===== src/rtl/mem_port_arbiter_if.sv =====
// Bundle between the IF/MEM stages, the arbiter and the unified memory.
// The arbiter takes the slave view; requesters and memory take the master view.
interface mem_port_arbiter_if #(
    parameter int ADDR_W = 7
);
    logic              if_req;
    logic [31:0]       if_addr;
    logic [31:0]       if_rdata;
    logic              if_valid;
    logic              dm_read;
    logic              dm_write;
    logic [31:0]       dm_addr;
    logic [31:0]       dm_wdata;
    logic [31:0]       dm_rdata;
    logic              dm_valid;
    logic              stall_if;
    logic              stall_mem;
    logic              mem_req;
    logic              mem_we;
    logic [ADDR_W-1:0] mem_addr;
    logic [31:0]       mem_wdata;
    logic [31:0]       mem_rdata;
    logic              mem_ready;
    logic              align_err;

    modport slave (
        input  if_req, if_addr,
        input  dm_read, dm_write, dm_addr, dm_wdata,
        input  mem_rdata, mem_ready,
        output if_rdata, if_valid,
        output dm_rdata, dm_valid,
        output stall_if, stall_mem,
        output mem_req, mem_we, mem_addr, mem_wdata,
        output align_err
    );

    modport master (
        output if_req, if_addr,
        output dm_read, dm_write, dm_addr, dm_wdata,
        output mem_rdata, mem_ready,
        input  if_rdata, if_valid,
        input  dm_rdata, dm_valid,
        input  stall_if, stall_mem,
        input  mem_req, mem_we, mem_addr, mem_wdata,
        input  align_err
    );
endinterface


===== src/rtl/mem_port_arbiter.sv =====
// Single-port memory arbiter between instruction fetch and load/store.
// Data side wins by default; a starvation counter forces fetch through.
module mem_port_arbiter #(
    parameter int ADDR_W       = 7,
    parameter int STARVE_LIMIT = 4
) (
    input logic                clk,
    input logic                reset,
    mem_port_arbiter_if.slave  bus
);
    localparam int CW = $clog2(STARVE_LIMIT + 1);
    localparam logic [CW-1:0] LIMIT = CW'(STARVE_LIMIT);

    typedef enum logic [2:0] {
        IDLE,
        ACC_IF,
        ACC_DM,
        DONE_IF,
        DONE_DM
    } state_t;

    state_t            state_q, state_d;
    logic [CW-1:0]     cnt_q;
    logic [ADDR_W-1:0] addr_q;
    logic [31:0]       wdata_q;
    logic              we_q;
    logic [31:0]       if_rdata_q;
    logic [31:0]       dm_rdata_q;
    logic              err_q;

    logic arb, if_eff, dm_eff, starved;
    logic grant_if, grant_dm, if_bad, dm_bad;
    logic unused_hi;

    assign unused_hi = ^{bus.if_addr[31:ADDR_W], bus.dm_addr[31:ADDR_W]};

    // The requester completing this cycle is masked so its held level
    // is not granted a second time.
    assign arb = (state_q == IDLE) || (state_q == DONE_IF)
              || (state_q == DONE_DM);
    assign if_eff  = bus.if_req & (state_q != DONE_IF);
    assign dm_eff  = (bus.dm_read | bus.dm_write) & (state_q != DONE_DM);
    assign starved = if_eff & (cnt_q == LIMIT);

    assign grant_if = arb & if_eff & (~dm_eff | starved);
    assign grant_dm = arb & dm_eff & ~grant_if;

    assign if_bad = bus.if_addr[1:0] != 2'b00;
    assign dm_bad = (bus.dm_addr[1:0] != 2'b00)
                  | (bus.dm_read & bus.dm_write);

    always_comb begin
        state_d = state_q;
        unique case (state_q)
            IDLE, DONE_IF, DONE_DM: begin
                if (grant_if)
                    state_d = if_bad ? DONE_IF : ACC_IF;
                else if (grant_dm)
                    state_d = dm_bad ? DONE_DM : ACC_DM;
                else
                    state_d = IDLE;
            end
            ACC_IF:
                if (bus.mem_ready) state_d = DONE_IF;
            ACC_DM:
                if (bus.mem_ready) state_d = DONE_DM;
            default:
                state_d = IDLE;
        endcase
    end

    always_ff @(posedge clk or posedge reset) begin
        if (reset) begin
            state_q    <= IDLE;
            cnt_q      <= '0;
            addr_q     <= '0;
            wdata_q    <= '0;
            we_q       <= 1'b0;
            if_rdata_q <= '0;
            dm_rdata_q <= '0;
            err_q      <= 1'b0;
        end else begin
            state_q <= state_d;
            if (grant_if) begin
                addr_q <= bus.if_addr[ADDR_W-1:0];
                we_q   <= 1'b0;
                if (if_bad) begin
                    if_rdata_q <= '0;
                    err_q      <= 1'b1;
                end
            end
            if (grant_dm) begin
                addr_q  <= bus.dm_addr[ADDR_W-1:0];
                wdata_q <= bus.dm_wdata;
                we_q    <= bus.dm_write;
                if (dm_bad) begin
                    dm_rdata_q <= '0;
                    err_q      <= 1'b1;
                end
            end
            if (state_q == ACC_IF && bus.mem_ready)
                if_rdata_q <= bus.mem_rdata;
            if (state_q == ACC_DM && bus.mem_ready)
                dm_rdata_q <= we_q ? 32'd0 : bus.mem_rdata;
            if (grant_if)
                cnt_q <= '0;
            else if (grant_dm) begin
                if (!if_eff)
                    cnt_q <= '0;
                else if (cnt_q != LIMIT)
                    cnt_q <= cnt_q + 1'b1;
            end
        end
    end

    assign bus.mem_req   = (state_q == ACC_IF) || (state_q == ACC_DM);
    assign bus.mem_we    = we_q & bus.mem_req;
    assign bus.mem_addr  = addr_q;
    assign bus.mem_wdata = wdata_q;
    assign bus.if_rdata  = if_rdata_q;
    assign bus.dm_rdata  = dm_rdata_q;
    assign bus.if_valid  = (state_q == DONE_IF);
    assign bus.dm_valid  = (state_q == DONE_DM);
    assign bus.align_err = err_q;
    assign bus.stall_if  = bus.if_req & ~bus.if_valid;
    assign bus.stall_mem = (bus.dm_read | bus.dm_write) & ~bus.dm_valid;
endmodule

===== src/flat_wrapper.sv =====
// flat-port wrapper written by rule: the top's interface ports become plain ports
module mem_port_arbiter_flat 
#(
    parameter int ADDR_W       = 7,
    parameter int STARVE_LIMIT = 4
)
  (clk, reset, bus_if_req, bus_if_addr, bus_dm_read, bus_dm_write, bus_dm_addr, bus_dm_wdata, bus_mem_rdata, bus_mem_ready, bus_if_rdata, bus_if_valid, bus_dm_rdata, bus_dm_valid, bus_stall_if, bus_stall_mem, bus_mem_req, bus_mem_we, bus_mem_addr, bus_mem_wdata, bus_align_err);
  mem_port_arbiter_if #(.ADDR_W(ADDR_W)) bus_i ();
  input logic clk;
  input logic reset;
  input wire logic [$bits(bus_i.if_req)-1:0] bus_if_req;
  input wire logic [$bits(bus_i.if_addr)-1:0] bus_if_addr;
  input wire logic [$bits(bus_i.dm_read)-1:0] bus_dm_read;
  input wire logic [$bits(bus_i.dm_write)-1:0] bus_dm_write;
  input wire logic [$bits(bus_i.dm_addr)-1:0] bus_dm_addr;
  input wire logic [$bits(bus_i.dm_wdata)-1:0] bus_dm_wdata;
  input wire logic [$bits(bus_i.mem_rdata)-1:0] bus_mem_rdata;
  input wire logic [$bits(bus_i.mem_ready)-1:0] bus_mem_ready;
  output wire logic [$bits(bus_i.if_rdata)-1:0] bus_if_rdata;
  output wire logic [$bits(bus_i.if_valid)-1:0] bus_if_valid;
  output wire logic [$bits(bus_i.dm_rdata)-1:0] bus_dm_rdata;
  output wire logic [$bits(bus_i.dm_valid)-1:0] bus_dm_valid;
  output wire logic [$bits(bus_i.stall_if)-1:0] bus_stall_if;
  output wire logic [$bits(bus_i.stall_mem)-1:0] bus_stall_mem;
  output wire logic [$bits(bus_i.mem_req)-1:0] bus_mem_req;
  output wire logic [$bits(bus_i.mem_we)-1:0] bus_mem_we;
  output wire logic [$bits(bus_i.mem_addr)-1:0] bus_mem_addr;
  output wire logic [$bits(bus_i.mem_wdata)-1:0] bus_mem_wdata;
  output wire logic [$bits(bus_i.align_err)-1:0] bus_align_err;
  assign bus_i.if_req = bus_if_req;
  assign bus_i.if_addr = bus_if_addr;
  assign bus_i.dm_read = bus_dm_read;
  assign bus_i.dm_write = bus_dm_write;
  assign bus_i.dm_addr = bus_dm_addr;
  assign bus_i.dm_wdata = bus_dm_wdata;
  assign bus_i.mem_rdata = bus_mem_rdata;
  assign bus_i.mem_ready = bus_mem_ready;
  assign bus_if_rdata = bus_i.if_rdata;
  assign bus_if_valid = bus_i.if_valid;
  assign bus_dm_rdata = bus_i.dm_rdata;
  assign bus_dm_valid = bus_i.dm_valid;
  assign bus_stall_if = bus_i.stall_if;
  assign bus_stall_mem = bus_i.stall_mem;
  assign bus_mem_req = bus_i.mem_req;
  assign bus_mem_we = bus_i.mem_we;
  assign bus_mem_addr = bus_i.mem_addr;
  assign bus_mem_wdata = bus_i.mem_wdata;
  assign bus_align_err = bus_i.align_err;
  mem_port_arbiter #(.ADDR_W(ADDR_W), .STARVE_LIMIT(STARVE_LIMIT)) u_core (.clk(clk), .reset(reset), .bus(bus_i));
endmodule

===== config.mk =====
export PLATFORM = ihp-sg13g2
export DESIGN_NAME = mem_port_arbiter_flat
export DESIGN_NICKNAME = d
export VERILOG_FILES = /design/src/rtl/mem_port_arbiter_if.sv /design/src/rtl/mem_port_arbiter.sv /design/src/flat_wrapper.sv
export SDC_FILE = /design/constraint.sdc
export NUM_CORES = 1
export LEC_CHECK = 0
export BUFFER_PORTS_ARGS = -buffer_cell sg13g2_buf_2
export CORE_MARGIN = 22
export CORE_UTILIZATION = 28
export DETAILED_ROUTE_END_ITERATION = 8
export GPL_TIMING_DRIVEN = 0
export PLACE_DENSITY_LB_ADDON = 0.15
export SLEW_MARGIN = 20
export SYNTH_ARGS = -nofsm -noshare
export SYNTH_HDL_FRONTEND = slang
export SYNTH_SLANG_ARGS = --single-unit
export TNS_END_PERCENT = 10

===== constraint.sdc =====
create_clock -name clk -period 3.2 [get_ports clk]
set_input_delay 0 -clock clk [delete_from_list [all_inputs] [get_ports clk]]
set_output_delay 0 -clock clk [all_outputs]
set_load 0.02 [all_outputs]

# Word-level counts from Yosys, hierarchy flattened
# Cells that the tools add are included.
# totals
regBits,111
latchBits,0
ramBits,0
romBits,0
out_inout_bits,110
word_cells,82
mem_count,0
# classes
addsub,1
multipliers,0
div,0
order_cmp,0
eq_ne,11
shift,0
n_mux,26
bitwise_logic,18
n_reduce_logical,18
# op_table
operator,n
32-bit 2-to-1 mux,7
3-bit 2-to-1 mux,9
7-bit 2-to-1 mux,2
2-bit nonzero test,7
1-bit AND,11
3-bit != test (second input constant),3
3-bit one-hot mux with 3 select lines,1
2-bit AND reduction,4
3-bit by 2-bit == test with 1-bit output (second input constant),2
3-bit == test (second input constant),2
1-bit 2-to-1 mux,6
2-bit != test (second input constant),2
1-bit inverter,4
3-bit by 1-bit adder with 3-bit output (second input constant),1
3-bit by 1-bit == test with 1-bit output (second input constant),1
3-bit zero test,1
1-bit logical OR,3
3-bit by 2-bit != test with 1-bit output (second input constant),1
1-bit OR,3
3-bit OR reduction,1
1-bit logical AND,2
2-bit 2-to-1 mux,1

# Longest topological paths before layout
# Gate-level depths: netlist of run 1.
# depth
depth_word,10
ltp_mapped,6

# Worst setup path before layout of run 1
# OpenSTA, ideal clock, no wires.
# synth_path
kind,register to register
startpoint,reg u_core.state_q[0]
endpoint,reg u_core.dm_rdata_q[10] (netlist: u_core.bus.dm_rdata[10])
setup_ps,122
arrival_ps,946
required_ps,3078
setup_slack_ps,2132
stages_incl_launch_ff,7
n_path_buf,2
cell_sequence,dfrbpq_1 xnor2_1 nand3_1 buf_4 nor3_2 buf_8 o21ai_1
# synth_via
elab_chain_cells,9
# synth_rtl
element,line_no,source
"start, declared",mem_port_arbiter.sv:22,"state_t state_q, state_d;"
"start signal, assigned",mem_port_arbiter.sv:83,state_q <= state_d;
"3-bit by 2-bit != test with 1-bit output, or another cell as far along",mem_port_arbiter.sv:41,assign if_eff = bus.if_req & (state_q != DONE_IF);
"1-bit AND, or another cell as far along",mem_port_arbiter.sv:41,
"1-bit AND, or another cell as far along",mem_port_arbiter.sv:43,assign starved = if_eff & (cnt_q == LIMIT);
1-bit OR / 1-bit AND (equally long branches),mem_port_arbiter.sv:45,assign grant_if = arb & if_eff & (~dm_eff | starved);
1-bit AND,mem_port_arbiter.sv:45,
1-bit inverter,mem_port_arbiter.sv:46,assign grant_dm = arb & dm_eff & ~grant_if;
1-bit AND,mem_port_arbiter.sv:46,
2-bit nonzero test (no line),--,
2-bit AND reduction (no line),--,
"end signal, assigned",mem_port_arbiter.sv:104,dm_rdata_q <= we_q ? 32'd0 : bus.mem_rdata;
"end, declared",mem_port_arbiter.sv:28,logic [31:0] dm_rdata_q;
# Several ways; a longest one is shown, not always the timed one.
# A chain may end at the register's enable or synchronous reset.

# Worst setup path in the final report of run 1
# layout_path
startpoint,reg u_core.state_q[0]
endpoint,reg u_core.addr_q[1] (netlist: u_core.bus.mem_addr[1])
# layout_via
elab_chain_cells,8
# layout_rtl
element,line_no,source
"3-bit by 2-bit != test with 1-bit output, or another cell as far along",mem_port_arbiter.sv:41,
"1-bit AND, or another cell as far along",mem_port_arbiter.sv:41,
"1-bit AND, or another cell as far along",mem_port_arbiter.sv:43,
1-bit OR / 1-bit AND (equally long branches),mem_port_arbiter.sv:45,
1-bit AND,mem_port_arbiter.sv:45,
1-bit inverter,mem_port_arbiter.sv:46,
1-bit AND,mem_port_arbiter.sv:46,
7-bit 2-to-1 mux / 2-bit nonzero test (equally long branches),--,
"end signal, assigned",mem_port_arbiter.sv:85,addr_q <= bus.if_addr[ADDR_W-1:0];
"end signal, assigned",mem_port_arbiter.sv:93,addr_q <= bus.dm_addr[ADDR_W-1:0];
"end, declared",mem_port_arbiter.sv:24,logic [ADDR_W-1:0] addr_q;
# Several ways; a longest one is shown, not always the timed one.

==> results of run 1 <==
==> state kept, by name (all words and copies together) (netlist names) <==
signal / count
u_core.bus.mem_wdata: 32
u_core.bus.if_rdata: 32
u_core.state_q: 3
u_core.cnt_q: 3
u_core.bus.mem_addr: 7
u_core.bus.dm_rdata: 32
u_core.we_q: 1
u_core.bus.align_err: 1
==> layout by cell type, fill, tap and decap left out, drive strengths merged <==
master and count:
nand3b 2, buf 278, or2 5, nor3 2, inv 7, nand3 2, and2 3, and3 3
nand2 135, or3 2, a221oi 1, dlygate4sd3 80, nand2b 3, mux2 47, nor2 11, and4 1
dfrbpq 111, nand4 2, xnor2 1, a22oi 1, a21oi 37, o21ai 35
==> final cells by class <==
class / count / area [sq um]
Buffer: 27 / 319
Clock buffer: 17 / 749
Clock inverter: 1 / 5.44
Fill cell: 1870 / 17800
Inverter: 6 / 32.7
Multi-Input combinational cell: 293 / 2880
Sequential cell: 111 / 5440
Timing Repair Buffer: 314 / 3350
==> through the flow <==
step           power (mW)  setup slack, ns  hold slack (ns)  std cells  area (sq um)
6_report             6.22             1.30           0.0263        769         12800
4_1_cts              6.30             1.28           0.0111        768         12800
3_3_place_gp         4.94            0.201            0.168        630         10400
3_5_place_dp         5.02             1.64            0.170        671         10700
2_1_floorplan        4.16             1.09           0.0956        437          8670
5_1_grt              6.54             1.15          0.00335        769         12800
==> repair_timing <==
item                                   in CTS  in global routing
hold buffers                               79                  1
setup buffers                               0                  0
endpoints found under the hold margin     104                  1
==> metal layers <==
layer	GRT usage	routed length (um)	vias up
Metal1	-	-	2205
Metal4	0.000734	320	0
Metal2	0.168	13100	1967
Metal3	0.108	10700	38
Metal5	0	0	-
==> worst reg2reg max path, stage delays in order, from the launching register on <==
cell and delay [ns]:
dfrbpq_1 0.21, nor2_1 0.15, nand4_1 0.27, o21ai_1 0.22, buf_8 0.15, buf_1 0.19
mux2_1 0.21, dlygate4sd3_1 0.38
==> where the power goes <==
group	internal [mW]	total (mW)	switching (mW)
combinational	1.01	2.08	1.07
sequential	2.77	2.99	0.214
clock	0.750	1.14	0.394
==> cell families after synthesis <==
family / after synthesis / share of synthesized area
xor+xnor: 1 / 0.00167
buf+inv: 33 / 0.0406
simple gates: 171 / 0.154
compound gates: 74 / 0.0782
flops: 111 / 0.627
mux: 47 / 0.0985
==> worst max-delay path by stage <==
stage / startpoint / to / cells past startpoint
6_report: u_core.state_q[0] / u_core.bus.mem_addr[1] / 7
5_1_grt: u_core.state_q[0] / u_core.bus.mem_addr[3] / 7
4_1_cts: u_core.state_q[0] / u_core.bus.mem_addr[1] / 7
3_5_place_dp: u_core.state_q[0] / u_core.bus.dm_rdata[25] / 7
3_3_place_gp: reset / u_core.bus.dm_rdata[3] / 2
2_1_floorplan: reset / u_core.bus.align_err / 1
==> reports/qor.yml, run 1 <==
clk_pin_slew_ns: 0.03
core_area_sq_um: 30500
hpwl_mm: 19.3
whs_path_depth: 4
port_buffers: 193
io_pins: 244
die_w_um: 220
rr_worst_depth: 7
grt_pass1_wl_mm: 35.8
max_slew_margin: 0.863
grt_max_degree: 17
vias_per_cell: 5.47
gr-usage-all-layers: 0.0674
cp-start-kind: "register"
slew_violations: 0
cp.required_ns: 3.39
hp-class: "primary input to register"
crit_arrival_ns: 2.09
synth_ff_type: "dfrbpq_1"
worstPathCellList: "nor2_1, nand4_1, o21ai_1, buf_8, buf_1, mux2_1, dlygate4sd3_1"
crit_path_top_delay_cell: "dlygate4sd3_1"
synthCells: 437
fanout_violations: 1
reg2reg_to: "u_core.bus.mem_addr[1]"
seq_area_frac_synth: 0.627
regToRegSetupSlack_ns: 1.30
synth_top_area_share: 0.627
critPathBufInv: 3
syn_nets: 571
dr.first_iter.drc_count: 128
n_tap_cell: 0
ir_drop_uv: 4010
cts_tree: "done"
gr-total-overflow: 0
fin_skew_ns: 0.0115
synth_area_sq_um: 8670
wire_per_inst_um: 31.3
ant_nets: 0
cts_root_buf: "buf_8"
worstPathMaxFanout: 8
power.density_nw_per_um2: 486
post-route-period-util: 0.594
ctsResizeCount: 0
antenna_cells: 0
crit_path_end_kind: "register"
ys_warn_count: 1
hp-start: "bus_dm_addr[0]"
dieArea_sq_um: 48400
cts_sinks: 111
core.rowCount: 46
start_util: 0.284
cts_buffer_depth: 2
worst_pin_slew_ns: 0.345
r2r_start: "u_core.state_q[0]"
synth.avg_cell_area_sq_um: 19.9
cts_buffers: 17
clock_latency_ns: 0.31
synth.most_common_cell: "nand2_1"
cp_slowest_stage_delay_ns: 0.38
route.detailed.drc: 0
post-route-util: 0.419
yosys.cell_types.count: 29
drive_gt1_frac: 0.293
crit_type: "register to register"
yosysTopAreaCell: "dfrbpq_1"
grt_pass1_vias: 4799
first_pass_iters: 4
p_leak_nw: 1210
ys_ff_latch: 111
maxCapViolCount: 0
setup_viol: 0
h-tree-depth: 4
routed_wl_mm: 24.1
hold_viol_final: 0
vias: 4210
rsz0062_at_grt: "false"
violations: "fanout limit"
outcome: "finished, violations left"
antenna_found_initial: 0
gp_congestion: 0.546
final_nets: 904
synth_common_cells: "nand2_1, dfrbpq_1, mux2_1, a21oi_1, o21ai_1"
critical-path-top-delay-family: "buffers and inverters"
layout_min_cycle_time_ns: 1.90
clock.fmax_mhz: 526
hold_end: "u_core.state_q[2]"
syn2layout_area_growth_pct: 47.4
chipHeight_um: 220
synth_area_leaders: "dfrbpq_1, nand2_1, mux2_1"
final.setup.tns_ns: 0
No activity file was read; power rests on OpenSTA's default activity.
==> run 2: changes to the inputs <==
==> constraint.sdc (replaced) <==
create_clock -name clk -period 2 [get_ports clk]
set_input_delay 0 -clock clk [delete_from_list [all_inputs] [get_ports clk]]
set_output_delay 0 -clock clk [all_outputs]
set_load 0.02 [all_outputs]
==> run 2 against run 1 <==
The run still ends with fanout limit unresolved. Sequential share of layout area stayed put. Routed wire length increased by 0.16%. Non-clock buffer count rose by 1. Clock-buffer cell count unchanged. Register-to-register slack got worse by 1.1 ns. Combinational power up 61%. Worst hold slack about the same. Sequential power increased by 60%. Global-route usage grew 0.074 points. Critical path depth unchanged. Clock skew decreased by 0.0084 ns. Critical path type unchanged. Largest power group unchanged. Highest routed layer is now Metal5.
==> reports/qor.yml, run 2 (synthesis gave the netlist of run 1 again) <==
crit_path_end_kind: "register"
cts_sinks: 111  # unchanged
final_common_cell: "buf_2"
antenna_found_initial: 0  # unchanged
dieArea_sq_um: 48400  # unchanged
wire_per_inst_um: 31.3  # about the same
ant_nets: 0  # unchanged
grt_pass1_wl_mm: 36.4  # +1.8%
ir_drop_uv: 8120  # +100%
max_slew_margin: 0.829  # -0.0336
gr-total-overflow: 0  # unchanged
p_leak_nw: 1210  # about the same
dr.first_iter.drc_count: 163  # +27%
io_pins: 244  # unchanged
first_pass_iters: 4  # unchanged
layout_common_cells: "buf_2, nand2_1, dfrbpq_1"
slew_violations: 0  # unchanged
timing.final.ws_setup_ns: 0.174  # -1.13 ns
syn2layout_area_growth_pct: 47.4  # unchanged
cp.required_ns: 2.18  # -1.21 ns
crit_start: "u_core.state_q[0]"
routed_wl_mm: 24.1  # +0.16%
clock_latency_ns: 0.30  # about the same
worstPathMaxFanout: 8  # unchanged
n_tap_cell: 0  # unchanged
route.detailed.drc: 0  # unchanged
cts_tree: "done"
ctsResizeCount: 0  # unchanged
gp_congestion: 0.552  # +1.1%
vias: 4237  # +0.64%
final_nets: 905  # +0.11%
clk_pin_slew_ns: 0.03  # about the same
place_ws_ns: 0.398  # -1.24 ns
h-tree-depth: 4  # unchanged
chipHeight_um: 220  # unchanged
start_util: 0.284  # unchanged
violations: "fanout limit"
setup_viol: 0  # unchanged
cp-start-kind: "register"
clock.fmax_mhz: 548  # +4.1%
outcome: "finished, violations left"
worst_pin_slew_ns: 0.429  # +0.0843 ns
post-route-period-util: 0.913  # +0.319
hp-class: "primary input to register"
power.density_nw_per_um2: 779  # +60%
vias_per_cell: 5.50  # +0.51%
layout_min_cycle_time_ns: 1.83  # -0.0746 ns
grt_max_degree: 17  # unchanged
port_buffers: 193  # unchanged
crit_arrival_ns: 2.01  # -0.08 ns
hp-start: "bus_dm_read"
cts_buffer_depth: 2  # unchanged
final.setup.tns_ns: 0  # unchanged
r2r_start: "u_core.state_q[0]"
grt_pass1_vias: 4789  # -0.21%
core_area_sq_um: 30500  # unchanged
core.rowCount: 46  # unchanged
hpwl_mm: 19.0  # -1.2%
gr-usage-all-layers: 0.0681  # +0.000744
hold_viol_final: 0  # unchanged
antenna_cells: 0  # unchanged
maxCapViolCount: 0  # unchanged
cts_buffers: 17  # unchanged
die_w_um: 220  # unchanged
crit_type: "register to register"
hold_slack_ns: 0.0264  # +0.0000952 ns
fanout_violations: 1  # unchanged
cts_root_buf: "buf_8"
rsz0062_at_grt: "false"
drive_gt1_frac: 0.294  # +0.000919
fin_skew_ns: 0.00315  # -0.00837 ns
==> run 2: stage by stage <==
stage / std cells / power [mW] / util / area [sq um]
global route: 770 / 10.5 / 0.419 / 12800
finish: 770 / 9.96 / 0.419 / 12800
detailed placement: 671 / 8.02 / 0.351 / 10700
CTS: 768 / 10.1 / 0.418 / 12800
floorplan: 437 / 6.64 / - / 8680
global placement: 630 / 7.89 / 0.341 / 10400
==> run 2: area by class of cell <==
cell class	instances	area (sq um)
clock buffers	17	749
plain buffers	27	319
inverters	6	34.5
flip-flops and latches	111	5440
clock inverters	1	5.44
repair buffers	315	3350
multi-input cells	293	2880
fillers	1871	17800
==> run 2: repair_timing <==
item	4_1_cts	5_1_grt
hold buffers	79	0
endpoints found under the hold margin	104	0
setup buffers	0	2
endpoints found under the setup margin	0	4
==> run 2: worst paths after layout <==
path	end	slack, ns	depth (start not counted)
worst max-delay path	u_core.bus.mem_addr[0]	0.17	7
min in group asynchronous	u_core.bus.dm_rdata[28]	0.24	4
worst max register to register	u_core.bus.mem_addr[0]	0.17	7
max in group asynchronous	u_core.bus.dm_rdata[4]	1.11	6
worst min register to register	u_core.bus.dm_rdata[31]	0.29	2
worst min-delay path	u_core.state_q[2]	0.03	3
==> run 2: critical path, stage by stage (launching register included) <==
cell and delay, ns:
dfrbpq_1 0.22, nor2_1 0.15, nand4_1 0.19, o21ai_1 0.20, buf_8 0.15, buf_1 0.21, mux2_1 0.21, dlygate4sd3_1 0.38
==> run 2: per-layer routing <==
metal,wire [um],global-route usage,vias to the layer above
Metal1,-,-,2212
Metal2,13500,0.174,1983
Metal3,10400,0.105,40
Metal4,242,0.000734,2
Metal5,7,0,-
==> run 2: power by group <==
group | internal (mW) | switching [mW]
Combinational | 1.62 | 1.72
Sequential | 4.44 | 0.348
Clock | 1.20 | 0.637
==> run 3: changes to the inputs <==
--- a/config.mk
+++ b/config.mk
@@ -6,11 +6,11 @@
 export NUM_CORES = 1
 export LEC_CHECK = 0
 export BUFFER_PORTS_ARGS = -buffer_cell sg13g2_buf_2
-export CORE_MARGIN = 22
+export CORE_MARGIN = 20
 export CORE_UTILIZATION = 28
 export DETAILED_ROUTE_END_ITERATION = 8
 export GPL_TIMING_DRIVEN = 0
-export PLACE_DENSITY_LB_ADDON = 0.15
+export PLACE_DENSITY = 0.53
 export SLEW_MARGIN = 20
 export SYNTH_ARGS = -nofsm -noshare
 export SYNTH_HDL_FRONTEND = slang
==> run 3 against run 2 <==
The run still ends with fanout limit unresolved. Highest routed layer is now Metal4. Die area decreased by 3.6%. Flip-flop and latch count unchanged. Largest cell class unchanged. Non-clock buffer count increased by 3. Clock skew increased by 0.0011 ns. Power about the same. Clock power about the same. Critical path depth unchanged. Clock-buffer cell count unchanged. Routed wire length decreased by 0.19%.
==> reports/qor.yml, run 3 (synthesis gave the netlist of run 1 again) <==
outcome: "finished, violations left"
violations: "fanout limit"
p_clk_frac: 0.183  # about the same
cts_buffer_depth: 2  # unchanged
final.setup.tns_ns: 0  # unchanged
hold_viol_final: 0  # unchanged
fanout_violations: 1  # unchanged
dpl_cell_area_sq_um: 10700  # +0.14%
gp_congestion: 0.576  # +4.4%
antenna_cells: 0  # unchanged
crit_arrival_ns: 1.96  # -0.05 ns
gr-usage-all-layers: 0.0697  # +0.00156
cts_root_buf: "buf_8"
die_w_um: 216  # -1.8%
gr-total-overflow: 0  # unchanged
ctsResizeCount: 0  # unchanged
cts_buffers: 17  # unchanged
max_slew_margin: 0.802  # -0.0267
hold_slack_ns: 0.0327  # +0.00635 ns
power.density_nw_per_um2: 778  # -0.18%
ir_drop_uv: 9580  # +18%
nFillCells: 1795  # -4.1%
port_buffers: 193  # unchanged
crit_type: "register to register"
multi_input_area_sq_um: 2880  # unchanged
layout_common_cells: "buf_2, nand2_1, dfrbpq_1"
post-route-period-util: 0.892  # -0.0210
hp-class: "primary input to register"
vias_per_cell: 5.49  # -0.27%
crit_start: "u_core.state_q[0]"
clock_latency_ns: 0.30  # about the same
start_util: 0.290  # +0.00631
crit_path_end_kind: "register"
io_pins: 244  # unchanged
layout_min_cycle_time_ns: 1.78  # -0.0420 ns
post-route-util: 0.429  # +0.0100
vias: 4242  # +0.12%
h-tree-depth: 4  # unchanged
ff_latch_area_sq_um: 5440  # unchanged
maxCapViolCount: 0  # unchanged
critPathBufInv: 3  # unchanged
dr.first_iter.drc_count: 143  # -12%
hp-start: "bus_if_req"
n_tap_cell: 0  # unchanged
core.rowCount: 45  # -2.2%
swShare: 0.271  # -0.000289
intPower_mw: 7.26  # about the same
drive_gt1_frac: 0.292  # -0.00114
worst_pin_slew_ns: 0.496  # +0.0670 ns
core_area_sq_um: 29900  # -2.2%
cp.required_ns: 2.18  # about the same
routed_wl_mm: 24.1  # -0.19%
ant_nets: 0  # unchanged
chipHeight_um: 216  # -1.8%
p_leak_nw: 1170  # -3.4%
fin_skew_ns: 0.00423  # +0.00108 ns
grt_pass1_vias: 4744  # -0.94%
switching_power_mw: 2.70  # -0.12%
setup_viol: 0  # unchanged
grt_pass1_wl_mm: 36.4  # -0.18%
final_cell_area_sq_um: 12800  # +0.17%
cts_sinks: 111  # unchanged
grt_max_degree: 17  # unchanged
clk_pin_slew_ns: 0.03  # about the same
first_pass_iters: 4  # unchanged
dieArea_sq_um: 46700  # -3.6%
final_nets: 908  # +0.33%
antenna_found_initial: 0  # unchanged
critical-path-top-delay-family: "buffers and inverters"
final_common_cell: "buf_2"
clock.fmax_mhz: 561  # +2.4%
cts_tree: "done"
r2r_start: "u_core.state_q[0]"
route.detailed.drc: 0  # unchanged
combPwrFrac: 0.336  # about the same
cp-start-kind: "register"
worstPathCellList: "nor2_1, nand4_1, o21ai_1, buf_8, buf_1, mux2_1, dlygate4sd3_1"
worstPathMaxFanout: 8  # unchanged
rsz0062_at_grt: "false"
hpwl_mm: 18.8  # -1.2%
slew_violations: 0  # unchanged
wire_per_inst_um: 31.1  # -0.57%
syn2layout_area_growth_pct: 47.6
p_seq_frac: 0.480  # about the same
crit_path_top_delay_cell: "dlygate4sd3_1"
cp_slowest_stage_delay_ns: 0.38  # about the same
run 3: changes by cell type in the layout (fill, tap and decap cells not counted):
cell and change:
buf_1 +3
run 3: cell type report:
| cell class | instances | share of cell area |
|---|---|---|
| Sequential cell | 111 | 0.425 |
| Timing Repair Buffer | 318 | 0.264 |
| Multi-Input combinational cell | 293 | 0.225 |
| Clock buffer | 17 | 0.0585 |
| Buffer | 27 | 0.0249 |
| Inverter | 6 | 0.00269 |
| Clock inverter | 1 | 0.000425 |
run 3: layer usage:
metal	GRT usage	wire length, um	vias up
Metal1	-	-	2214
Metal2	0.181	13600	1992
Metal3	0.106	10300	36
Metal4	0.000562	163	0
Metal5	0	0	-
run 3: path summary, 6_finish.rpt:
path                                           end  slack [ns]  cells after the start
setup / recovery            u_core.bus.mem_addr[4]        0.22                      7
hold / removal                     u_core.cnt_q[2]        0.03                      4
setup reg to reg            u_core.bus.mem_addr[4]        0.22                      7
hold reg to reg            u_core.bus.dm_rdata[22]        0.29                      2
max in group asynchronous  u_core.bus.mem_wdata[5]        1.28                      5
min in group asynchronous  u_core.bus.if_rdata[20]        0.10                      3
run 3: stage by stage:
stage               power, mW  worst slack (ns)  cells
global route             10.5             0.122    773
detailed placement       8.01             0.387    673
CTS                      10.1            0.0889    770
finish                   9.96             0.216    773
floorplan                6.64             0.820    437
global placement         7.86             0.324    630
run 3: power by group through the flow:
| stage | Clock, mW | Combinational, mW | Sequential [mW] |
|---|---|---|---|
| after floorplan | 0 | 1.35 | 5.30 |
| after global placement | 0 | 3.06 | 4.80 |
| after detailed placement | 0 | 3.20 | 4.81 |
| after CTS | 1.88 | 3.39 | 4.79 |
| after global routing | 1.95 | 3.64 | 4.87 |
| final | 1.82 | 3.35 | 4.79 |
run 3: tightest hold or removal path, stage by stage:
cell and delay (ns):
buf_2 0.07, and3_1 0.08, o21ai_1 0.09, a21oi_1 0.06
run 3: what timing repair did:
item | 4_1_cts | 5_1_grt
endpoints found under the setup margin | 0 | 5
setup buffers | 0 | 3
endpoints found under the hold margin | 104 | 0
hold buffers | 79 | 0
